The PDK used here is IHP SG13G2 with a modified .lib file: the timing, capacitance and power values were changed, while the .lef, .gds and wire RC files are unchanged. All results below are for the modified .lib, and differ from what the original PDK gives.

--- src/rtl/adc_scan_pkg.sv ---
// adc_scan_pkg: shared types and constants for the ADC scan controller.
//   - scan_state_e : controller FSM state encoding
//   - CNT_1US_DEF  : default clk cycles per 1 us tick
//   - *_W          : channel / data / delay / average-exponent / mask widths
package adc_scan_pkg;

  localparam int CNT_1US_DEF = 50;

  localparam int CH_W    = 4;
  localparam int DATA_W  = 12;
  localparam int DLY_W   = 16;
  localparam int NUM_B_W = 5;
  localparam int MASK_W  = 16;

  typedef enum logic [1:0] {
    IDLE = 2'd0,
    SEL  = 2'd1,
    CONV = 2'd2,
    GAP  = 2'd3
  } scan_state_e;

endpackage

--- src/rtl/adc_scan_ctrl_if.sv ---
// adc_scan_ctrl_if: controller <-> converter handshake bundle.
//   ad_start  : one-cycle start pulse from the controller
//   ad_chan   : channel to convert
//   ad_dly    : settle delay in us
//   ad_num_b  : log2 of averaging count
//   ad_data   : conversion result, meaningful only while ad_done is high
//   ad_done   : one-cycle completion pulse from the converter
// Handshake: the controller raises ad_start for exactly one cycle and holds
// ad_chan/ad_dly/ad_num_b stable from that cycle until it samples ad_done high.
// The converter answers with one ad_done pulse carrying ad_data; ad_done seen
// while no conversion is outstanding is ignored by the controller.
// Modports: master = controller side, slave = converter side.
interface adc_scan_ctrl_if;
  import adc_scan_pkg::*;

  logic               ad_start;
  logic [CH_W-1:0]    ad_chan;
  logic [DLY_W-1:0]   ad_dly;
  logic [NUM_B_W-1:0] ad_num_b;
  logic [DATA_W-1:0]  ad_data;
  logic               ad_done;

  modport master (
    output ad_start, ad_chan, ad_dly, ad_num_b,
    input  ad_data, ad_done
  );

  modport slave (
    input  ad_start, ad_chan, ad_dly, ad_num_b,
    output ad_data, ad_done
  );

endinterface

--- src/rtl/adc_us_tick.sv ---
// adc_us_tick: 1 us tick generator.
//   clk, rst_n : clock, asynchronous active-low reset
//   en         : count while high
//   clr        : synchronous clear of the prescaler (has priority over en)
//   tick       : one-cycle pulse every CNT enabled cycles
module adc_us_tick #(
  parameter int CNT = 50
) (
  input  logic clk,
  input  logic rst_n,
  input  logic en,
  input  logic clr,
  output logic tick
);

  localparam int W = (CNT > 1) ? $clog2(CNT) : 1;
  localparam logic [W-1:0] LAST = W'(CNT - 1);

  logic [W-1:0] cnt;

  assign tick = en && !clr && (cnt == LAST);

  always_ff @(posedge clk or negedge rst_n) begin
    if (!rst_n) begin
      cnt <= '0;
    end else if (clr || !en) begin
      cnt <= '0;
    end else if (cnt == LAST) begin
      cnt <= '0;
    end else begin
      cnt <= cnt + 1'b1;
    end
  end

endmodule

--- src/rtl/adc_scan_ctrl.sv ---
// adc_scan_ctrl: sequences an external ADC over the enabled channels of a
// mask, one conversion at a time, optionally repeating scans after a gap.
// Ports:
//   clk, rst_n          : clock, asynchronous active-low reset
//   scan_start          : one-cycle pulse, starts a scan (only honoured in IDLE)
//   scan_cont           : level, repeat scans while high
//   ch_mask             : bit i enables channel i
//   dly_cfg, num_b_cfg  : forwarded to the converter per conversion
//   ivl_cfg             : gap between repeated scans in us
//   ad                  : converter handshake (adc_scan_ctrl_if.master)
//   res_valid/chan/data/err : one-cycle result strobe with channel, data, error
//   scan_done           : one-cycle end-of-scan pulse
//   busy                : high whenever the FSM is not IDLE
// Optional feature: define ADC_SCAN_TIMEOUT_EN to enable the conversion
// watchdog (TO_US us without ad_done yields an error result). Without it the
// controller waits indefinitely in CONV and res_err is tied low.
module adc_scan_ctrl
  import adc_scan_pkg::*;
#(
  parameter int CH_NUM  = 8,
  parameter int CNT_1US = CNT_1US_DEF,
  parameter int TO_US   = 65535
) (
  input  logic               clk,
  input  logic               rst_n,
  input  logic               scan_start,
  input  logic               scan_cont,
  input  logic [MASK_W-1:0]  ch_mask,
  input  logic [DLY_W-1:0]   dly_cfg,
  input  logic [NUM_B_W-1:0] num_b_cfg,
  input  logic [DLY_W-1:0]   ivl_cfg,
  adc_scan_ctrl_if.master    ad,
  output logic               res_valid,
  output logic [CH_W-1:0]    res_chan,
  output logic [DATA_W-1:0]  res_data,
  output logic               res_err,
  output logic               scan_done,
  output logic               busy
);

  // The us counter serves both the inter-scan gap (16-bit ivl) and the
  // watchdog, so it must be wide enough for whichever is larger.
  localparam int US_W = (TO_US > 65535) ? $clog2(TO_US + 1) : 16;
  localparam logic [4:0] CH_END = 5'(CH_NUM);

  scan_state_e        state;
  logic [4:0]         ch_idx;   // must reach CH_NUM (up to 16)
  logic [MASK_W-1:0]  sh_mask;
  logic [DLY_W-1:0]   sh_dly;
  logic [NUM_B_W-1:0] sh_num_b;
  logic [DLY_W-1:0]   sh_ivl;
  logic [US_W-1:0]    us_cnt;
  logic               tick;
  logic               tick_en;

  // Every entry into CONV or GAP comes from SEL, where the prescaler is held
  // clear, so each of those states starts with a fresh 1 us period.
  assign tick_en = (state == CONV) || (state == GAP);
  assign busy    = (state != IDLE);

  adc_us_tick #(.CNT(CNT_1US)) u_tick (
    .clk  (clk),
    .rst_n(rst_n),
    .en   (tick_en),
    .clr  (!tick_en),
    .tick (tick)
  );

`ifdef ADC_SCAN_TIMEOUT_EN
  localparam logic [US_W-1:0] TO_LAST = US_W'(TO_US - 1);
  logic res_err_q;
  assign res_err = res_err_q;
`else
  assign res_err = 1'b0;
`endif

  always_ff @(posedge clk or negedge rst_n) begin
    if (!rst_n) begin
      state       <= IDLE;
      ch_idx      <= '0;
      sh_mask     <= '0;
      sh_dly      <= '0;
      sh_num_b    <= '0;
      sh_ivl      <= '0;
      us_cnt      <= '0;
      ad.ad_start <= 1'b0;
      ad.ad_chan  <= '0;
      ad.ad_dly   <= '0;
      ad.ad_num_b <= '0;
      res_valid   <= 1'b0;
      res_chan    <= '0;
      res_data    <= '0;
      scan_done   <= 1'b0;
`ifdef ADC_SCAN_TIMEOUT_EN
      res_err_q   <= 1'b0;
`endif
    end else begin
      ad.ad_start <= 1'b0;
      res_valid   <= 1'b0;
      scan_done   <= 1'b0;

      case (state)
        IDLE: begin
          if (scan_start) begin
            sh_mask  <= ch_mask;
            sh_dly   <= dly_cfg;
            sh_num_b <= num_b_cfg;
            sh_ivl   <= ivl_cfg;
            ch_idx   <= '0;
            state    <= SEL;
          end
        end

        SEL: begin
          us_cnt <= '0;
          if (ch_idx == CH_END) begin
            scan_done <= 1'b1;
            state     <= scan_cont ? GAP : IDLE;
          end else if (sh_mask[ch_idx[3:0]]) begin
            ad.ad_start <= 1'b1;
            ad.ad_chan  <= ch_idx[3:0];
            ad.ad_dly   <= sh_dly;
            ad.ad_num_b <= sh_num_b;
            state       <= CONV;
          end else begin
            ch_idx <= ch_idx + 1'b1;
          end
        end

        CONV: begin
          if (ad.ad_done) begin
            res_data  <= ad.ad_data;
            res_chan  <= ch_idx[3:0];
            res_valid <= 1'b1;
`ifdef ADC_SCAN_TIMEOUT_EN
            res_err_q <= 1'b0;
`endif
            ch_idx    <= ch_idx + 1'b1;
            state     <= SEL;
          end
`ifdef ADC_SCAN_TIMEOUT_EN
          else if (tick && (us_cnt == TO_LAST)) begin
            res_data  <= '0;
            res_chan  <= ch_idx[3:0];
            res_valid <= 1'b1;
            res_err_q <= 1'b1;
            ch_idx    <= ch_idx + 1'b1;
            state     <= SEL;
          end
`endif
          else if (tick) begin
            us_cnt <= us_cnt + 1'b1;
          end
        end

        GAP: begin
          // Dropping scan_cont wins over a restart in the same cycle.
          if (!scan_cont) begin
            state <= IDLE;
          end else if (us_cnt == US_W'(sh_ivl)) begin
            sh_mask  <= ch_mask;
            sh_dly   <= dly_cfg;
            sh_num_b <= num_b_cfg;
            sh_ivl   <= ivl_cfg;
            ch_idx   <= '0;
            state    <= SEL;
          end else if (tick) begin
            us_cnt <= us_cnt + 1'b1;
          end
        end

        default: state <= IDLE;
      endcase
    end
  end

endmodule

--- src/flat_wrapper.sv ---
// flat-port wrapper written by rule: the top's interface ports become plain ports
module adc_scan_ctrl_flat import adc_scan_pkg::*;
#(
  parameter int CH_NUM  = 8,
  parameter int CNT_1US = CNT_1US_DEF,
  parameter int TO_US   = 65535
)
  (clk, rst_n, scan_start, scan_cont, ch_mask, dly_cfg, num_b_cfg, ivl_cfg, res_valid, res_chan, res_data, res_err, scan_done, busy, ad_ad_start, ad_ad_chan, ad_ad_dly, ad_ad_num_b, ad_ad_data, ad_ad_done);
  adc_scan_ctrl_if ad_i ();
  input  logic clk;
  input  logic rst_n;
  input  logic scan_start;
  input  logic scan_cont;
  input  logic [MASK_W-1:0] ch_mask;
  input  logic [DLY_W-1:0] dly_cfg;
  input  logic [NUM_B_W-1:0] num_b_cfg;
  input  logic [DLY_W-1:0] ivl_cfg;
  output logic res_valid;
  output logic [CH_W-1:0] res_chan;
  output logic [DATA_W-1:0] res_data;
  output logic res_err;
  output logic scan_done;
  output logic busy;
  output wire logic [$bits(ad_i.ad_start)-1:0] ad_ad_start;
  output wire logic [$bits(ad_i.ad_chan)-1:0] ad_ad_chan;
  output wire logic [$bits(ad_i.ad_dly)-1:0] ad_ad_dly;
  output wire logic [$bits(ad_i.ad_num_b)-1:0] ad_ad_num_b;
  input wire logic [$bits(ad_i.ad_data)-1:0] ad_ad_data;
  input wire logic [$bits(ad_i.ad_done)-1:0] ad_ad_done;
  assign ad_ad_start = ad_i.ad_start;
  assign ad_ad_chan = ad_i.ad_chan;
  assign ad_ad_dly = ad_i.ad_dly;
  assign ad_ad_num_b = ad_i.ad_num_b;
  assign ad_i.ad_data = ad_ad_data;
  assign ad_i.ad_done = ad_ad_done;
  adc_scan_ctrl #(.CH_NUM(CH_NUM), .CNT_1US(CNT_1US), .TO_US(TO_US)) u_core (.clk(clk), .rst_n(rst_n), .scan_start(scan_start), .scan_cont(scan_cont), .ch_mask(ch_mask), .dly_cfg(dly_cfg), .num_b_cfg(num_b_cfg), .ivl_cfg(ivl_cfg), .ad(ad_i), .res_valid(res_valid), .res_chan(res_chan), .res_data(res_data), .res_err(res_err), .scan_done(scan_done), .busy(busy));
endmodule
--- config.mk ---
export PLATFORM = ihp-sg13g2
export DESIGN_NAME = adc_scan_ctrl_flat
export DESIGN_NICKNAME = d
export VERILOG_FILES = /design/src/rtl/adc_scan_pkg.sv /design/src/rtl/adc_scan_ctrl_if.sv /design/src/rtl/adc_us_tick.sv /design/src/rtl/adc_scan_ctrl.sv /design/src/flat_wrapper.sv
export SDC_FILE = /design/constraint.sdc
export NUM_CORES = 1
export LEC_CHECK = 0
export BUFFER_PORTS_ARGS = -buffer_cell sg13g2_buf_1
export CAP_MARGIN = 10
export CORE_MARGIN = 22
export CORE_UTILIZATION = 45
export DETAILED_ROUTE_END_ITERATION = 16
export LIB_FILES = /design/modified/sg13g2_stdcell_typ_1p20V_25C.lib
export MAX_ROUTING_LAYER = Metal4
export PLACE_DENSITY = 0.68
export SLEW_MARGIN = 15
export SYNTH_ARGS = -nofsm -noshare
export SYNTH_HDL_FRONTEND = slang
export SYNTH_SLANG_ARGS = --single-unit
--- constraint.sdc ---
create_clock -name clk -period 1.15 [get_ports clk]
set_input_delay 0.0575 -clock clk [delete_from_list [all_inputs] [get_ports clk]]
set_output_delay 0.0575 -clock clk [all_outputs]
set_load 0.03 [all_outputs]
--- ihp-sg13g2_excerpts/config.mk ---
# Excerpt of ihp-sg13g2/config.mk
# The design's config.mk overrides what is set with ?=.
export DONT_USE_CELLS += \
sg13g2_lgcp_1 \
sg13g2_sighold \
sg13g2_slgcp_1 \
sg13g2_dfrbp_2
export IO_PLACER_V ?= Metal2
export IO_PLACER_H ?= Metal3
export MIN_ROUTING_LAYER    ?= Metal2
export MAX_ROUTING_LAYER    ?= Metal5
--- ihp-sg13g2_excerpts/tech.lef ---
# Excerpt of ihp-sg13g2/lef/sg13g2_tech.lef
LAYER Metal1
  TYPE ROUTING ;
  DIRECTION HORIZONTAL ;
  PITCH 0.42 ;
  WIDTH 0.16 ;
END Metal1
LAYER Metal2
  TYPE ROUTING ;
  DIRECTION VERTICAL ;
  PITCH 0.48 ;
  WIDTH 0.20 ;
END Metal2
LAYER Metal3
  TYPE ROUTING ;
  DIRECTION HORIZONTAL ;
  PITCH 0.42 ;
  WIDTH 0.20 ;
END Metal3
LAYER Metal4
  TYPE ROUTING ;
  DIRECTION VERTICAL ;
  PITCH 0.48 ;
  WIDTH 0.20 ;
END Metal4
LAYER Metal5
  TYPE ROUTING ;
  DIRECTION HORIZONTAL ;
  PITCH 0.42 ;
  WIDTH 0.20 ;
END Metal5
# Excerpt of ihp-sg13g2/lef/sg13g2_stdcell.lef
SITE CoreSite
  CLASS CORE ;
  SIZE 0.48 BY 3.78 ;
END CoreSite
--- ihp-sg13g2_excerpts/setRC.tcl ---
# Excerpt of ihp-sg13g2/setRC.tcl
# Resistance in kohm and capacitance in pF, per um of wire. Final timing uses extracted values instead.
set_layer_rc -layer Metal2 -resistance 2.53519E-03 -capacitance 1.69121E-04
set_layer_rc -layer Metal3 -resistance 1.54329E-03 -capacitance 1.82832E-04
set_layer_rc -layer Metal4 -resistance 6.31424E-04 -capacitance 1.66454E-04
set_layer_rc -layer Metal5 -resistance 6.84051E-04 -capacitance 8.57431E-05
set_wire_rc -signal -resistance 2.07259E-03 -capacitance 1.73072E-04
set_wire_rc -clock -resistance 2.48603E-03 -capacitance 1.44812E-04
--- ihp-sg13g2_excerpts/modified/cells.lib ---
/* modified .lib (not the original values) */
/* Excerpt of the modified library that the flow read. It holds, for a selection of cell families,
   the type with the most total area after synthesis of run 1. Some cells of the worst setup path
   after layout of run 1 are included. Some of that path's arcs have their delay table, with only
   the index points near the path's slews and loads. Of an arc's conditions, only those that set its
   delay on the path are kept. Further tables are examples, with their first few index points only.
   Other cells, attributes and tables are omitted. */
/* /design/modified/sg13g2_stdcell_typ_1p20V_25C.lib (modified) */
library (sg13g2_stdcell_typ_1p20V_25C) {
  delay_model : table_lookup;
  capacitive_load_unit (1,pf);
  leakage_power_unit : "1pW";
  time_unit : "1ns";
  voltage_unit : "1V";
  nom_voltage : 1.2;
  power_lut_template (POWER_7x7ds1) {
    variable_1 : input_transition_time;
    variable_2 : total_output_net_capacitance;
  }
  lu_table_template (TIMING_DELAY_7x7ds1) {
    variable_1 : input_net_transition;
    variable_2 : total_output_net_capacitance;
  }
  power_lut_template (passive_POWER_7x1ds1) {
    variable_1 : input_transition_time;
  }
  cell (sg13g2_a21oi_1) {
    area : 9.072;
    cell_leakage_power : 190.032;
    pin (Y) {
      direction : "output";
      function : "!((A1*A2)+B1)";
      timing () {
        related_pin : "A1";
        timing_sense : negative_unate;
        timing_type : combinational;
        cell_rise (TIMING_DELAY_7x7ds1) {
          index_1 ("0.0186, 0.0966");
          index_2 ("0.001, 0.0234, 0.039");
          values ( \
            "0.0379973, 0.144749, 0.217676", \
            "0.0588447, 0.171041, 0.244311" \
          );
        }
      }
    }
    pin (A1) {
      direction : "input";
      capacitance : 0.0039181;
    }
    pin (A2) {
      direction : "input";
      capacitance : 0.00396434;
    }
    pin (B1) {
      direction : "input";
      capacitance : 0.00374178;
    }
  }
  cell (sg13g2_and2_1) {
    area : 9.072;
    cell_leakage_power : 194.03;
    pin (X) {
      direction : "output";
      function : "(A*B)";
      timing () {
        related_pin : "A";
        timing_sense : positive_unate;
        timing_type : combinational;
        cell_rise (TIMING_DELAY_7x7ds1) {
          index_1 ("0.0186, 0.0966, 0.174");
          index_2 ("0.001, 0.0234, 0.039");
          values ( \
            "0.0444193, 0.0905049, 0.119786", \
            "0.0659864, 0.112724, 0.141954", \
            "0.0801394, 0.127431, 0.156812" \
          );
        }
      }
    }
    pin (A) {
      direction : "input";
      capacitance : 0.00279682;
    }
    pin (B) {
      direction : "input";
      capacitance : 0.00278973;
    }
  }
  cell (sg13g2_buf_1) {
    area : 7.2576;
    pin (X) {
      direction : "output";
      function : "A";
      timing () {
        related_pin : "A";
        timing_sense : positive_unate;
        timing_type : combinational;
        cell_rise (TIMING_DELAY_7x7ds1) {
          index_1 ("0.0186, 0.0966");
          index_2 ("0.0234, 0.039, 0.0648");
          values ( \
            "0.0657295, 0.0905679, 0.131567", \
            "0.08506, 0.109939, 0.150873" \
          );
        }
      }
    }
    pin (A) {
      direction : "input";
      capacitance : 0.00201442;
    }
  }
  cell (sg13g2_buf_16) {
    area : 45.36;
    cell_leakage_power : 3740.55;
    pin (X) {
      direction : "output";
      function : "A";
    }
    pin (A) {
      direction : "input";
      capacitance : 0.0151744;
    }
  }
  cell (sg13g2_dfrbpq_1) {
    area : 48.9888;
    cell_leakage_power : 750.459;
    pin (Q) {
      direction : "output";
      function : "IQ";
      timing () {
        related_pin : "CLK";
        timing_sense : non_unate;
        timing_type : rising_edge;
        cell_fall (TIMING_DELAY_7x7ds1) {
          index_1 ("0.0186, 0.0966, 0.174");
          index_2 ("0.0234, 0.039");
          values ( \
            "0.115015, 0.134052", \
            "0.135769, 0.154882", \
            "0.149659, 0.16875" \
          );
        }
      }
    }
    pin (CLK) {
      direction : "input";
      capacitance : 0.00357289;
      internal_power () {
        rise_power (passive_POWER_7x1ds1) {
          index_1 ("0.0186, 0.0966");
          values ( \
            "0.0123724, 0.0119398" \
          );
        }
      }
    }
    pin (D) {
      direction : "input";
      capacitance : 0.00183131;
    }
    pin (RESET_B) {
      direction : "input";
      capacitance : 0.00656179;
    }
    ff (IQ,IQN) {
      clear : "RESET_B'";
      clocked_on : "CLK";
      next_state : "D";
    }
  }
  cell (sg13g2_inv_1) {
    area : 5.4432;
    cell_leakage_power : 127.896;
    pin (Y) {
      direction : "output";
      function : "!(A)";
      timing () {
        related_pin : "A";
        timing_sense : negative_unate;
        timing_type : combinational;
        cell_rise (TIMING_DELAY_7x7ds1) {
          index_1 ("0.0186, 0.0966");
          index_2 ("0.001, 0.0234, 0.039");
          values ( \
            "0.0102824, 0.0424484, 0.0640685", \
            "0.0199167, 0.0636895, 0.086171" \
          );
        }
      }
    }
    pin (A) {
      direction : "input";
      capacitance : 0.00298215;
    }
  }
  cell (sg13g2_mux2_1) {
    area : 18.144;
    cell_leakage_power : 386.752;
    pin (X) {
      direction : "output";
      function : "(!S*A0)+(S*A1)";
      timing () {
        related_pin : "S";
        timing_sense : negative_unate;
        timing_type : combinational;
        when : "(A0 * !A1)";
        cell_fall (TIMING_DELAY_7x7ds1) {
          index_1 ("0.0186, 0.0966, 0.174, 0.3294");
          index_2 ("0.001, 0.0234, 0.039");
          values ( \
            "0.102569, 0.151466, 0.1782", \
            "0.127274, 0.176118, 0.202942", \
            "0.143017, 0.191773, 0.218708", \
            "0.165599, 0.214425, 0.241285" \
          );
        }
      }
      internal_power () {
        related_pin : "S";
        rise_power (POWER_7x7ds1) {
          index_1 ("0.0186, 0.0966");
          index_2 ("0.001, 0.0234, 0.039");
          values ( \
            "0.0111644, 0.0116326, 0.0116664", \
            "0.0110521, 0.0114965, 0.0115683" \
          );
        }
      }
    }
    pin (A0) {
      direction : "input";
      capacitance : 0.00308641;
    }
    pin (A1) {
      direction : "input";
      capacitance : 0.00320192;
    }
    pin (S) {
      direction : "input";
      capacitance : 0.00560584;
    }
  }
  cell (sg13g2_nand2_1) {
    area : 7.2576;
    cell_leakage_power : 195.802;
    pin (Y) {
      direction : "output";
      function : "!(A*B)";
    }
    pin (A) {
      direction : "input";
      capacitance : 0.00331882;
    }
    pin (B) {
      direction : "input";
      capacitance : 0.00342484;
    }
  }
  cell (sg13g2_nand4_1) {
    area : 10.8864;
    pin (Y) {
      direction : "output";
      function : "!(A*B*C*D)";
      timing () {
        related_pin : "B";
        timing_sense : negative_unate;
        timing_type : combinational;
        cell_fall (TIMING_DELAY_7x7ds1) {
          index_1 ("0.0966, 0.174");
          index_2 ("0.001, 0.0234");
          values ( \
            "0.064089, 0.185609", \
            "0.0762538, 0.205653" \
          );
        }
      }
    }
    pin (A) {
      direction : "input";
      capacitance : 0.00330168;
    }
    pin (B) {
      direction : "input";
      capacitance : 0.00346189;
    }
    pin (C) {
      direction : "input";
      capacitance : 0.00348343;
    }
    pin (D) {
      direction : "input";
      capacitance : 0.00344924;
    }
  }
  cell (sg13g2_nor2_1) {
    area : 7.2576;
    cell_leakage_power : 111.947;
    pin (Y) {
      direction : "output";
      function : "!(A+B)";
    }
    pin (A) {
      direction : "input";
      capacitance : 0.00285824;
    }
    pin (B) {
      direction : "input";
      capacitance : 0.00274392;
    }
  }
  cell (sg13g2_nor4_1) {
    area : 10.8864;
    pin (Y) {
      direction : "output";
      function : "!(A+B+C+D)";
      timing () {
        related_pin : "A";
        timing_sense : negative_unate;
        timing_type : combinational;
        cell_rise (TIMING_DELAY_7x7ds1) {
          index_1 ("0.0186, 0.0966");
          index_2 ("0.001, 0.0234, 0.039");
          values ( \
            "0.0625698, 0.206605, 0.305624", \
            "0.0762269, 0.220683, 0.319953" \
          );
        }
      }
    }
    pin (A) {
      direction : "input";
      capacitance : 0.00280754;
    }
    pin (B) {
      direction : "input";
      capacitance : 0.00282282;
    }
    pin (C) {
      direction : "input";
      capacitance : 0.00279399;
    }
    pin (D) {
      direction : "input";
      capacitance : 0.00266263;
    }
  }
  cell (sg13g2_o21ai_1) {
    area : 9.072;
    cell_leakage_power : 203.89;
    pin (Y) {
      direction : "output";
      function : "!((A1+A2)*B1)";
      timing () {
        related_pin : "A1";
        timing_sense : negative_unate;
        timing_type : combinational;
        cell_rise (TIMING_DELAY_7x7ds1) {
          index_1 ("0.0966, 0.174, 0.3294");
          index_2 ("0.001, 0.0234");
          values ( \
            "0.0629299, 0.168981", \
            "0.0751634, 0.187285", \
            "0.0925188, 0.220784" \
          );
        }
      }
      internal_power () {
        related_pin : "B1";
        rise_power (POWER_7x7ds1) {
          index_1 ("0.0186, 0.0966");
          index_2 ("0.001, 0.0234");
          values ( \
            "0.00170888, 0.00222709", \
            "0.00155412, 0.00198893" \
          );
        }
      }
    }
    pin (A1) {
      direction : "input";
      capacitance : 0.00380985;
    }
    pin (A2) {
      direction : "input";
      capacitance : 0.00377488;
    }
    pin (B1) {
      direction : "input";
      capacitance : 0.00362688;
    }
  }
  cell (sg13g2_or3_1) {
    area : 12.7008;
    cell_leakage_power : 169.473;
    pin (X) {
      direction : "output";
      function : "(A+B+C)";
      timing () {
        related_pin : "A";
        timing_sense : positive_unate;
        timing_type : combinational;
        cell_rise (TIMING_DELAY_7x7ds1) {
          index_1 ("0.0186, 0.0966");
          index_2 ("0.001, 0.0234, 0.039");
          values ( \
            "0.0393794, 0.0806402, 0.107303", \
            "0.0643196, 0.105821, 0.13246" \
          );
        }
      }
    }
    pin (A) {
      direction : "input";
      capacitance : 0.00295742;
    }
    pin (B) {
      direction : "input";
      capacitance : 0.0028815;
    }
    pin (C) {
      direction : "input";
      capacitance : 0.00273951;
    }
  }
  cell (sg13g2_tielo) {
    area : 7.2576;
    cell_leakage_power : 76.9378;
    pin (L_LO) {
      direction : "output";
      function : "0";
    }
  }
  cell (sg13g2_xor2_1) {
    area : 14.5152;
    cell_leakage_power : 465.739;
    pin (X) {
      direction : "output";
      function : "(A^B)";
      timing () {
        related_pin : "A";
        timing_sense : positive_unate;
        timing_type : combinational;
        when : "!B";
        cell_fall (TIMING_DELAY_7x7ds1) {
          index_1 ("0.0186, 0.0966, 0.174");
          index_2 ("0.001, 0.0234");
          values ( \
            "0.0429519, 0.0731031", \
            "0.0571252, 0.0877732", \
            "0.0666513, 0.0981485" \
          );
        }
      }
    }
    pin (A) {
      direction : "input";
      capacitance : 0.00672197;
    }
    pin (B) {
      direction : "input";
      capacitance : 0.00600866;
    }
  }
}
Results with the modified .lib:
; ---- Word-level counts from Yosys, hierarchy flattened
; Index checks and enable logic that the tools add are counted.
[totals]
reg_bits = 126
inputBits = 70
[op_classes]
n_addsub = 3
magnitude_cmp = 1
n_eq_ne = 16
mux = 47
bitwise = 1
n_reduce_logical = 12
[ops]
columns = operator, n
row1 = $mux W16, 13
row2 = $pmux W16 S2, 3
row3 = $pmux W16 S3, 1
row4 = $mux W5, 9
row5 = $pmux W5 S4, 1
row6 = $add A16 B1 Y16 const B, 1
row7 = $eq A16 B16 Y1, 1
row8 = $ne A2 B2 Y1 const B, 8
row9 = $mux W2, 7
row10 = $mux W6, 2
row11 = $reduce_and A4 Y1, 3
row12 = $pmux W5 S2, 1
row13 = $mux W1, 8
row14 = $pmux W2 S4, 1
row15 = $add A6 B1 Y6 const B, 1
row16 = $eq A6 B6 Y1 const B, 1
row17 = $reduce_and A6 Y1, 1
row18 = $add A5 B1 Y5 const B, 1
row19 = $eq A5 B4 Y1 const B, 1
row20 = $lt A4 B5 Y1 const B, 1
row21 = $bmux W1 S4, 1
row22 = $eq A2 B2 Y1 const B, 2
row23 = $reduce_bool A2 Y1, 2
row24 = $ne A3 B1 Y1 const B, 1
row25 = other kinds (9), 9

; ---- Depth between registers and ports, before layout
; Gate-level depths: netlist of run 1.
[logic_depth]
depth_word = 7
ltp_mapped = 10

; ---- By module
; A second synthesis of run 1 with hierarchy kept.
[unflattened]
hier_cells = 458
area_unflattened_um2 = 10734.0
[modules_own_cells]
columns = module, instances, cells_each, area_each_um2
row1 = adc_scan_ctrl, 1, 430, 10195.1
row2 = adc_us_tick, 1, 28, 538.9

; ---- Worst setup path after synthesis of run 1
; Ideal clock, no wire load.
[synth_timing]
kind = reg2reg
startpoint = reg u_core.ch_idx[0]
endpoint = reg u_core.ad.ad_dly[11] (netlist name)
t_arrival_ps = 776
required_ps = 1084
slack_ps = 309
path_stages_with_launch = 11
synth_period_minus_slack_ps = 841
cell_sequence = dfrbpq_1 buf_16 mux2_1 o21ai_1 nor4_2 a22oi_1 or2_1 buf_8 inv_4 buf_16 mux2_1
[synth_between]
elab_chain_len = 3
elab_cells_between_ends = 5
cone_classes = eq/ne: 1 / mux: 2 / bitwise: 1 / reduce/logical: 1
[synth_lines]
columns = element, line
row1 = start: declaration, adc_scan_ctrl.sv:47  ; logic [4:0] ch_idx;
row2 = start signal: assignment, adc_scan_ctrl.sv:126  ; ch_idx <= ch_idx + 1'b1;
row3 = start signal: assignment, adc_scan_ctrl.sv:138  ; ch_idx <= ch_idx + 1'b1;
row4 = $bmux W1 S4 or $eq A5 B4 Y1 (tied branches), "adc_scan_ctrl.sv:119, adc_scan_ctrl.sv:116"
row5 = $mux W1 (not written as such) or $not A1 Y1 (tied branches), --
row6 = $reduce_and A3 Y1 (no source line) (*), --
; Mark *: on every way between the ends. The rest lies on a longest branch, timed or not. The select of a mux whose other input is x is not followed.
; A chain may end at the register's enable or synchronous reset.

; ---- Worst setup path in the final report of run 1
[layout_timing]
startpoint = reg u_core.us_cnt[6]
endpoint = reg u_core.sh_dly[7]
[layout_between]
elab_chain_len = 3
[layout_lines]
columns = element, line
row1 = start: declaration, adc_scan_ctrl.sv:52  ; logic [US_W-1:0] us_cnt;
row2 = start signal: assignment, adc_scan_ctrl.sv:152  ; us_cnt <= us_cnt + 1'b1;
row3 = start signal: assignment, adc_scan_ctrl.sv:168  ; us_cnt <= us_cnt + 1'b1;
row4 = $eq A16 B16 Y1, adc_scan_ctrl.sv:160  ; end else if (us_cnt == US_W'(sh_ivl)) begin
row5 = $ne A2 B2 Y1 (no source line), --
row6 = $reduce_and A4 Y1 (no source line), --
row7 = end signal: assignment, adc_scan_ctrl.sv:106  ; sh_dly <= dly_cfg;
row8 = end signal: assignment, adc_scan_ctrl.sv:162  ; sh_dly <= dly_cfg;
row9 = end: declaration, adc_scan_ctrl.sv:49  ; logic [DLY_W-1:0] sh_dly;
; No other way between the ends.

; ---- Cells and area after synthesis of run 1, for the excerpt's cell types
[synth_cell_usage]
columns = cell_type, n, total_area_um2
row1 = dfrbpq_1, 126, 6172.6
row2 = mux2_1, 103, 1868.8
row3 = o21ai_1, 26, 235.9
row4 = xor2_1, 16, 232.2
row5 = nor2_1, 27, 196.0
row6 = a21oi_1, 19, 172.4
row7 = or3_1, 12, 152.4
row8 = nand2_1, 19, 137.9
row9 = buf_16, 3, 136.1
row10 = buf_1, 14, 101.6
row11 = nand4_1, 9, 98.0
row12 = inv_1, 12, 65.3
row13 = nor4_1, 6, 65.3
row14 = and2_1, 5, 45.4
row15 = tielo, 1, 7.3
row16 = types not in the excerpt (19), 68, 785.6
row17 = total, 466, 10472.6

; ---- Worst setup path after layout of run 1, arc by arc
; With extracted wires. A load is pins plus wire; the timer also models wire resistance, so a delay can differ from the table's value at that load.
[layout_path_start]
kind = reg2reg
launch_clock_arrival_ns = 0.1839
[layout_arcs]
columns = cell_type, pins, edge_in_out, wire_delay_in_ns, input_slew_ns, load_pF, cell_delay_ns
row1 = dfrbpq_1, CLK->Q, rise->fall, 0.0000, 0.0140, 0.0331, 0.1255
row2 = xor2_1, A->X, fall->fall, 0.0003, 0.0588, 0.0034, 0.0536
row3 = nor4_1, A->Y, fall->rise, 0.0000, 0.0228, 0.0092, 0.1161
row4 = nand4_1, B->Y, rise->fall, 0.0001, 0.1113, 0.0204, 0.1726
row5 = o21ai_1, A1->Y, fall->rise, 0.0004, 0.1663, 0.0116, 0.1269
row6 = buf_2, A->X, rise->rise, 0.0001, 0.1015, 0.0555, 0.1006
row7 = buf_1, A->X, rise->rise, 0.0024, 0.0685, 0.0557, 0.1288
row8 = mux2_1, S->X, rise->fall, 0.0014, 0.1319, 0.0043, 0.1416
[layout_capture]
t_arrival_ns = 1.1542
required_ns = 1.2693
slack_ns = 0.1151

Results with the modified .lib:
==> metrics.cfg, run 1 <==
[global_route]
track_usage = 0.103
antenna_found_initial = 0
grt_pass1_wl_mm = 32.6
grt_pass1_vias = 4615
gr-total-overflow = 0
grt_max_degree = 17

[detailed_routing]
vias = 4178
drtAntennaViolNets = 0
wl_mm = 20.5
vias_per_cell = 5.89
drc = 0
drtPass1Iterations = 4
first_iter_violations = 212
avgRoutedWirePerCell_um = 28.9

[cts]
hold_buffers = 63
cts_max_level = 5
clkTransAtPathRegs_ps = 10
cts.sinks = 126
insertion_delay_ps = 190
clk_path_buf_depth = 3
cts_resized = 0
cts_setup_buffers = 0
clockRootBuffer = buf_8
cts_tree = done
numCtsBuffers = 49

[power]
ir_drop_mv = 65.3
p_leak_nw = 1080
p_comb_frac = 0.236
internal_power_mw = 17.8
p_clk_frac = 0.315
pwr_density_cell_nw_per_um2 = 1640
seqPwrFrac = 0.450
swShare = 0.212
p_total_mw = 22.6
netSwitchingPower_mw = 4.80

[synthesis]
avgSynthCellArea_um2 = 22.5
yosysTopAreaCell = dfrbpq_1
syn_area_um2 = 10500
synth_top_cells_by_area = dfrbpq_1 (59%), mux2_1 (18%), o21ai_1 (2.3%), xor2_1 (2.2%), nor2_1 (1.9%)
yosysSeqAreaShare = 0.589
synth.top_cell.area_share = 0.589
synth_flop_cell = dfrbpq_1
synthCells = 466
synth_cell_type_count = 34
yosysWarnings = 1
syn-num-nets = 536
ys_ff_latch = 126
yosysMostFrequentCell = dfrbpq_1
ys_top_cells_by_count = dfrbpq_1 (126), mux2_1 (103), nor2_1 (27)

[die]
die_w_um = 197
initial_core_util = 0.455
die_height_um = 197
rows = 40
pin_count = 116
core_um2 = 23000
taps = 0
fp.dieArea_um2 = 38600

[critical_path]
reg2reg_to = u_core.sh_dly[7]
r2r-start = u_core.us_cnt[6]
startpoint_type = flop
crit_family = simple AND/OR/NAND/NOR gates
crit_required_ps = 1270
r2r_cells = 7
path_max_fanout = 8
cp-end-kind = flop
worstSetupPathType = reg -> reg
path_cells = xor2_1 -> nor4_1 -> nand4_1 -> o21ai_1 -> buf_2 -> buf_1 -> mux2_1
crit_start = u_core.us_cnt[6]
crit_arrival_ps = 1150
path_buf_inv = 2
crit_path_top_delay_cell = nand4_1
critPathMaxStageDelay_ps = 170
r2r_setup_slack_ps = 120

[status]
outcome = complete, but fails checks
failed_checks = fanout limit

[flow_run]
drv_cap = 0

[placed_design]
port_buffers = 114
hpwlAfterDp_mm = 14.8
gp_congestion = 0.708

[timing]
worstMarginPinSlew_ps = 186
fin_skew_ps = 4.51
hold_viol = 0
max_freq_mhz = 966
drv_fanout = 1
finalSetupViolations = 0
relSlewSlack = 0.926
rsz0062_at_grt = no
period_share = 0.900
fin_tns_setup_ps = 0
slew_viol_final = 0
period_needed_ps = 1030
hold-worst-slack_ps = 10.4

[layout]
final_nets = 779
drive_gt1_frac = 0.0889
area_growth_pct = 31.6
nFillCells = 1095
n_antenna_cell = 0

[worst_hold_path]
whs_endpoint = u_core.sh_ivl[12]
whs_path_depth = 2
hold_class = in -> reg
hold_start = ivl_cfg[12]

## logic make-up (layout without fill, tap and decap cells)
logic type,after synthesis,in the layout,share of synthesized area
AO/OA/AOI/OAI,52,52,0.0476
XOR/XNOR,22,22,0.0305
buffers and inverters,52,295,0.0551
flip-flops,126,126,0.589
multiplexers,103,103,0.178
other,1,1,0.000693
AND/OR/NAND/NOR,110,110,0.0982
## placed cells by master (no fill, tap or decap), types with 4 or more instances in the layout
master           n
buf_8           34
xor2_1          16
buf_1          161
nor2b_1          6
nand4_1          9
and2_1           5
dfrbpq_1       126
nand2_1         19
or2_1            4
inv_1           12
o21ai_1         26
nor4_1           6
a21oi_1         19
xnor2_1          6
dlygate4sd3_1   63
buf_2            6
mux2_1         103
buf_16          16
nor2_1          27
or3_1           12
nand3_1         10
## metrics by stage
stage               setup slack, ps  instance area, µm²  instances   util
finish                          115               13800        709  0.599
global route                   20.4               13800        709  0.599
CTS                             112               13800        709  0.599
detailed placement              121               11200        595  0.488
global placement                160               11200        595  0.488
floorplan                       309               10500        466      -
## worst max-delay path by stage
stage	to	slack, ps	cells after the start
2_1_floorplan	u_core.ad.ad_dly[11]	310	10
3_5_place_dp	u_core.sh_dly[7]	120	7
5_1_grt	u_core.sh_dly[7]	20	7
3_3_place_gp	u_core.sh_num_b[3]	160	7
6_report	u_core.sh_dly[7]	120	7
4_1_cts	u_core.sh_dly[7]	110	7
## flip-flops by register name (all words and copies together), names as in the netlist, 6 cells and up
name / cells
u_core.ad.ad_dly: 16
u_core.sh_dly: 16
u_core.sh_ivl: 16
u_core.sh_mask: 16
u_core.us_cnt: 16
u_core.res_data: 12
u_core.u_tick.cnt: 6
## layer usage
layer	up-vias	GRT usage	wire, µm
Metal1	2203	-	-
Metal2	1927	0.188	11200
Metal3	48	0.117	9040
Metal4	0	0.00127	224
Metal5	-	-	0
## final cells by class
class	instances	area [µm²]	share of cell area
Tie cell	1	7.26	0.000527
Clock buffer	51	1530	0.111
Timing Repair Buffer	231	2280	0.165
Multi-Input combinational cell	287	3720	0.270
Sequential cell	126	6170	0.448
Inverter	13	76.2	0.00553
## power by group through the flow
| stage | sequential (mW) | combinational, mW | clock (mW) |
|---|---|---|---|
| finish | 10.2 | 5.33 | 7.12 |
| floorplan | 10.6 | 3.93 | 0 |
| CTS | 10.2 | 5.37 | 7.15 |
| global placement | 10.2 | 5.09 | 0 |
| detailed placement | 10.2 | 5.16 | 0 |
| global route | 10.3 | 5.73 | 7.40 |
No activity file was read; power rests on OpenSTA's default activity.
==> inputs of run 2 (changes only) <==
--- a/config.mk
+++ b/config.mk
@@ -7,12 +7,13 @@
 export LEC_CHECK = 0
 export BUFFER_PORTS_ARGS = -buffer_cell sg13g2_buf_1
 export CAP_MARGIN = 10
+export CELL_PAD_IN_SITES_DETAIL_PLACEMENT = 0
+export CELL_PAD_IN_SITES_GLOBAL_PLACEMENT = 1
 export CORE_MARGIN = 22
 export CORE_UTILIZATION = 45
 export DETAILED_ROUTE_END_ITERATION = 16
 export LIB_FILES = /design/modified/sg13g2_stdcell_typ_1p20V_25C.lib
-export MAX_ROUTING_LAYER = Metal4
-export PLACE_DENSITY = 0.68
+export PLACE_DENSITY_LB_ADDON = 0.1
 export SLEW_MARGIN = 15
 export SYNTH_ARGS = -nofsm -noshare
 export SYNTH_HDL_FRONTEND = slang
Results with the modified .lib:
==> run 2 against run 1 <==
Largest power group unchanged. Core utilization up 0.12 points. Critical endpoint is now u_core.sh_ivl[9]. The run still ends with fanout limit unresolved. Sequential cell count unchanged. Sequential power about the same.
==> metrics.cfg, run 2 (synthesized netlist as in run 1, its figures left out) <==
[cts]
insertion_delay_ps = 190
cts_max_level = 5
clockRootBuffer = buf_8
clk_path_buf_depth = 3
cts_tree = done
cts.sinks = 126
numCtsBuffers = 49
clkTransAtPathRegs_ps = 10

[detailed_routing]
wl_metal2_mm = 11.0
first_iter_violations = 173
drc = 0
drtAntennaViolNets = 0
vias = 4172
vias_per_cell = 5.86
dr_wl_metal4_um = 162
drtPass1Iterations = 4
avgRoutedWirePerCell_um = 28.2
wl_mm = 20.1
wl_metal3_mm = 8.93

[global_route]
grt_pass1_wl_mm = 31.4
track_usage = 0.0721
grt_pass1_vias = 4595
grt_max_degree = 17
gr-total-overflow = 0
antenna_found_initial = 0

[placed_design]
gp_congestion = 0.547
hpwlAfterDp_mm = 14.7
port_buffers = 114

[power]
p_total_mw = 22.6
ir_drop_mv = 15.3
pwr_density_cell_nw_per_um2 = 1630
p_leak_nw = 1070

[critical_path]
cp-end-kind = flop
crit_required_ps = 1270
r2r-start = u_core.us_cnt[6]
worstSetupPathType = reg -> reg
path_max_fanout = 8
r2r_setup_slack_ps = 100
reg2reg_to = u_core.sh_ivl[9]
r2r_cells = 7
crit_arrival_ps = 1170
startpoint_type = flop

[timing]
slew_viol_final = 0
fin_skew_ps = 4.17
period_share = 0.917
worstMarginPinSlew_ps = 213
hold_viol = 0
fin_tns_setup_ps = 0
finalSetupViolations = 0
rsz0062_at_grt = no
period_needed_ps = 1050
max_freq_mhz = 949
drv_fanout = 1
relSlewSlack = 0.915

[layout]
regArea_um2 = 6170
nFillCells = 1119
drive_gt1_frac = 0.0857
final_nets = 782
final_cell_mix = buf_1 (165), dfrbpq_1 (126), mux2_1 (103), dlygate4sd3_1 (64), buf_8 (34)
multi_input_area_um2 = 3720
area_growth_pct = 31.8
n_antenna_cell = 0
layout_commonest_cell = buf_1

[die]
die_height_um = 197
rows = 40
die_w_um = 197
fp.dieArea_um2 = 38600
taps = 0
core_um2 = 23000
pin_count = 116
initial_core_util = 0.455

[worst_hold_path]
hold_start = ch_mask[15]
whs_path_depth = 2
whs_endpoint = u_core.sh_mask[15]
hold_class = in -> reg

[status]
failed_checks = fanout limit
outcome = complete, but fails checks

[flow_run]
drv_cap = 0

==> run 2: changes by cell type in the layout (fill, tap and decap cells not counted) <==
cell           previous run  this run
buf_1                   161       165
buf_2                     6         4
dlygate4sd3_1            63        64
==> run 2: repair_timing <==
action / in CTS / in global routing
hold buffers: 64 / 0
endpoints found under the setup margin: 0 / 4
resized for setup: 0 / 0
endpoints found under the hold margin: 64 / 0
setup buffers: 0 / 0
==> run 2: where the power goes <==
| group | internal (mW) | switching (mW) |
|---|---|---|
| Combinational | 2.95 | 2.35 |
| Clock | 5.42 | 1.69 |
| Sequential | 9.45 | 0.698 |
==> run 2: how the worst max path moves through the flow <==
stage	from	to	slack, ps	cells after the start
global route	u_core.us_cnt[0]	u_core.sh_ivl[10]	7	7
finish	u_core.us_cnt[6]	u_core.sh_ivl[9]	100	7
CTS	u_core.us_cnt[0]	u_core.sh_ivl[9]	90	7
global placement	u_core.us_cnt[6]	u_core.sh_ivl[2]	140	7
detailed placement	u_core.us_cnt[5]	u_core.sh_ivl[9]	100	7
floorplan	u_core.ch_idx[0]	u_core.ad.ad_dly[11]	310	10
==> run 2: layer usage <==
layer | global-route usage | share of wire | up-vias
Metal4 | 0 | 0.0081 | 0
Metal5 | 0 | 0 | -
Metal1 | - | - | 2212
Metal3 | 0.113 | 0.44 | 37
Metal2 | 0.183 | 0.55 | 1923
==> run 2: cell type report <==
cell class	instances	area share
flip-flops and latches	126	0.447
multi-input cells	287	0.269
clock buffers	51	0.111
inverters	13	0.00552
repair buffers	234	0.167
tie cells	1	0.000526
==> run 2: stage by stage <==
stage	area [µm²]	cells	setup slack, ps	hold slack, ps	util
3_3_place_gp	11200	597	142	160	0.488
2_1_floorplan	10500	466	309	111	-
5_1_grt	13800	712	6.58	8.52	0.600
4_1_cts	13800	712	86.3	8.12	0.600
6_report	13800	712	95.8	11.3	0.600
3_5_place_dp	11200	597	101	156	0.488
==> run 2: worst max-delay path: stages, from the launching register on <==
cell	delay, ps
dfrbpq_1	130
xor2_1	50
nor4_1	130
nand4_1	170
o21ai_1	140
buf_2	100
buf_1	130
mux2_1	150
==> inputs of run 3 (changes only) <==
--- a/config.mk
+++ b/config.mk
@@ -13,7 +13,9 @@
 export CORE_UTILIZATION = 45
 export DETAILED_ROUTE_END_ITERATION = 16
 export LIB_FILES = /design/modified/sg13g2_stdcell_typ_1p20V_25C.lib
+export MAX_ROUTING_LAYER = Metal4
 export PLACE_DENSITY_LB_ADDON = 0.1
+export REMOVE_ABC_BUFFERS = 1
 export SLEW_MARGIN = 15
 export SYNTH_ARGS = -nofsm -noshare
 export SYNTH_HDL_FRONTEND = slang
==> constraint.sdc (replaced) <==
create_clock -name clk -period 1.4 [get_ports clk]
set_input_delay 0.07 -clock clk [delete_from_list [all_inputs] [get_ports clk]]
set_output_delay 0.07 -clock clk [all_outputs]
set_load 0.03 [all_outputs]
Results with the modified .lib:
==> run 3 against run 2 <==
The run still ends with fanout limit unresolved. Hold slack got worse by 4.9 ps. Combinational power decreased by 19%. Sequential share of layout area increased by 0.63 points. Clock power decreased by 18%. Clock skew decreased by 1.5 ps. Final area decreased by 1.4%. Die area unchanged. Setup slack improved by 160 ps. Critical path type unchanged. Largest cell class unchanged. Largest power group unchanged.
==> metrics.cfg, run 3 (synthesized netlist as in run 1, its figures left out) <==
[status]
outcome = complete, but fails checks
failed_checks = fanout limit

[power]
p_total_mw = 18.4
ir_drop_mv = 13.0
pwr_density_cell_nw_per_um2 = 1350
p_leak_nw = 1080

[critical_path]
r2r_cells = 8
crit_end = u_core.ad.ad_dly[7]
path_buf_inv = 2
crit_arrival_ps = 1270
worstSetupPathType = reg -> reg
r2r_setup_slack_ps = 250
critPathMaxStageDelay_ps = 180
r2r-start = u_core.ch_idx[0]
cp-end-kind = flop
reg2reg_to = u_core.ad.ad_dly[7]
path_cells = buf_1 -> mux2_1 -> o21ai_1 -> nor4_2 -> a22oi_1 -> or2_1 -> buf_1 -> mux2_1
crit_required_ps = 1520
crit_cells = 8
startpoint_type = flop
crit_path_top_delay_cell = a22oi_1
crit_start = u_core.ch_idx[0]
path_max_fanout = 8
crit_family = multiplexers

[die]
taps = 0
fp.dieArea_um2 = 38600
rows = 40
pin_count = 116
core_um2 = 23000
die_height_um = 197
initial_core_util = 0.455
die_w_um = 197

[timing]
relSlewSlack = 0.914
max_freq_mhz = 873
drv_fanout = 1
slew_viol_final = 0
period_share = 0.819
period_needed_ps = 1150
hold_viol = 0
rsz0062_at_grt = no
finalSetupViolations = 0
fin_tns_setup_ps = 0
fin_skew_ps = 2.63
hold-worst-slack_ps = 6.38
worstMarginPinSlew_ps = 215

[placed_design]
port_buffers = 114
hpwlAfterDp_mm = 14.0
gp_congestion = 0.699
dp_cells = 591

[detailed_routing]
wl_metal3_mm = 9.38
vias_per_cell = 5.76
vias = 4021
wl_mm = 19.0
dr_wl_metal4_um = 32
top_layer = Metal4
wl_metal2_mm = 9.60
avgRoutedWirePerCell_um = 27.2
drc = 0
first_iter_violations = 110
drtAntennaViolNets = 0
drtPass1Iterations = 4

[layout]
area_growth_pct = 30.0
drive_gt1_frac = 0.0845
final_nets = 768
stdcell_count = 698
utilization = 0.592
layout_commonest_cell = buf_1
final_cell_mix = buf_1 (161), dfrbpq_1 (126), mux2_1 (103), dlygate4sd3_1 (56), buf_8 (33)
n_antenna_cell = 0

[global_route]
antenna_found_initial = 0
grt_pass1_wl_mm = 29.9
grt_max_degree = 17
track_usage = 0.0947
gr-total-overflow = 0
grt_pass1_vias = 4539

[cts]
insertion_delay_ps = 190
cts.sinks = 126
hold_buffers = 52
cts_resized = 0
cts_tree = done
numCtsBuffers = 49
cts_max_level = 5
cts_setup_buffers = 0
clkTransAtPathRegs_ps = 10
clk_path_buf_depth = 3
clockRootBuffer = buf_8

[worst_hold_path]
hold_class = in -> reg

[flow_run]
drv_cap = 0

[run 3: worst reg2reg max path, delay by kind of cell (launching register included)]
family | cells | stage delay [ps]
AOI/OAI and AO/OA | 2 | 240
buffers and inverters | 2 | 260
muxes | 2 | 280
DFF | 1 | 100
and+or+nand+nor | 2 | 190
[run 3: routing by layer]
layer	track usage	vias to the layer above
Metal1	-	2181
Metal2	0.156	1830
Metal3	0.120	10
Metal4	0	0
Metal5	-	-
[run 3: through the flow]
step | worst slack (ps) | instance area, µm²
floorplan | -915 | 9970
global placement | 275 | 11200
detailed placement | 237 | 11200
CTS | 245 | 13500
global route | 178 | 13600
finish | 254 | 13600
[run 3: layout make-up]
cell class | count | area, µm²
Tie cell | 1 | 7.26
Inverter | 13 | 76.2
Clock buffer | 51 | 1530
Multi-Input combinational cell | 287 | 3720
Sequential cell | 126 | 6170
Fill cell | 1145 | 9390
Timing Repair Buffer | 220 | 2110
[run 3: power by group]
part	internal, mW	switching, mW
Combinational	2.36	1.90
Clock	4.45	1.37
Sequential	7.76	0.565
[run 3: worst min path at each step]
stage	from	end	slack [ps]	cells past startpoint
final	ch_mask[11]	u_core.sh_mask[11]	6	2
after global routing	ch_mask[11]	u_core.sh_mask[11]	0.8	2
after CTS	ch_mask[6]	u_core.sh_mask[6]	0.1	2
after detailed placement	u_core.res_chan[3]	u_core.res_chan[3]	150	2
after global placement	u_core.res_chan[3]	u_core.res_chan[3]	160	2
after floorplan	rst_n	u_core.ad.ad_chan[0]	120	0
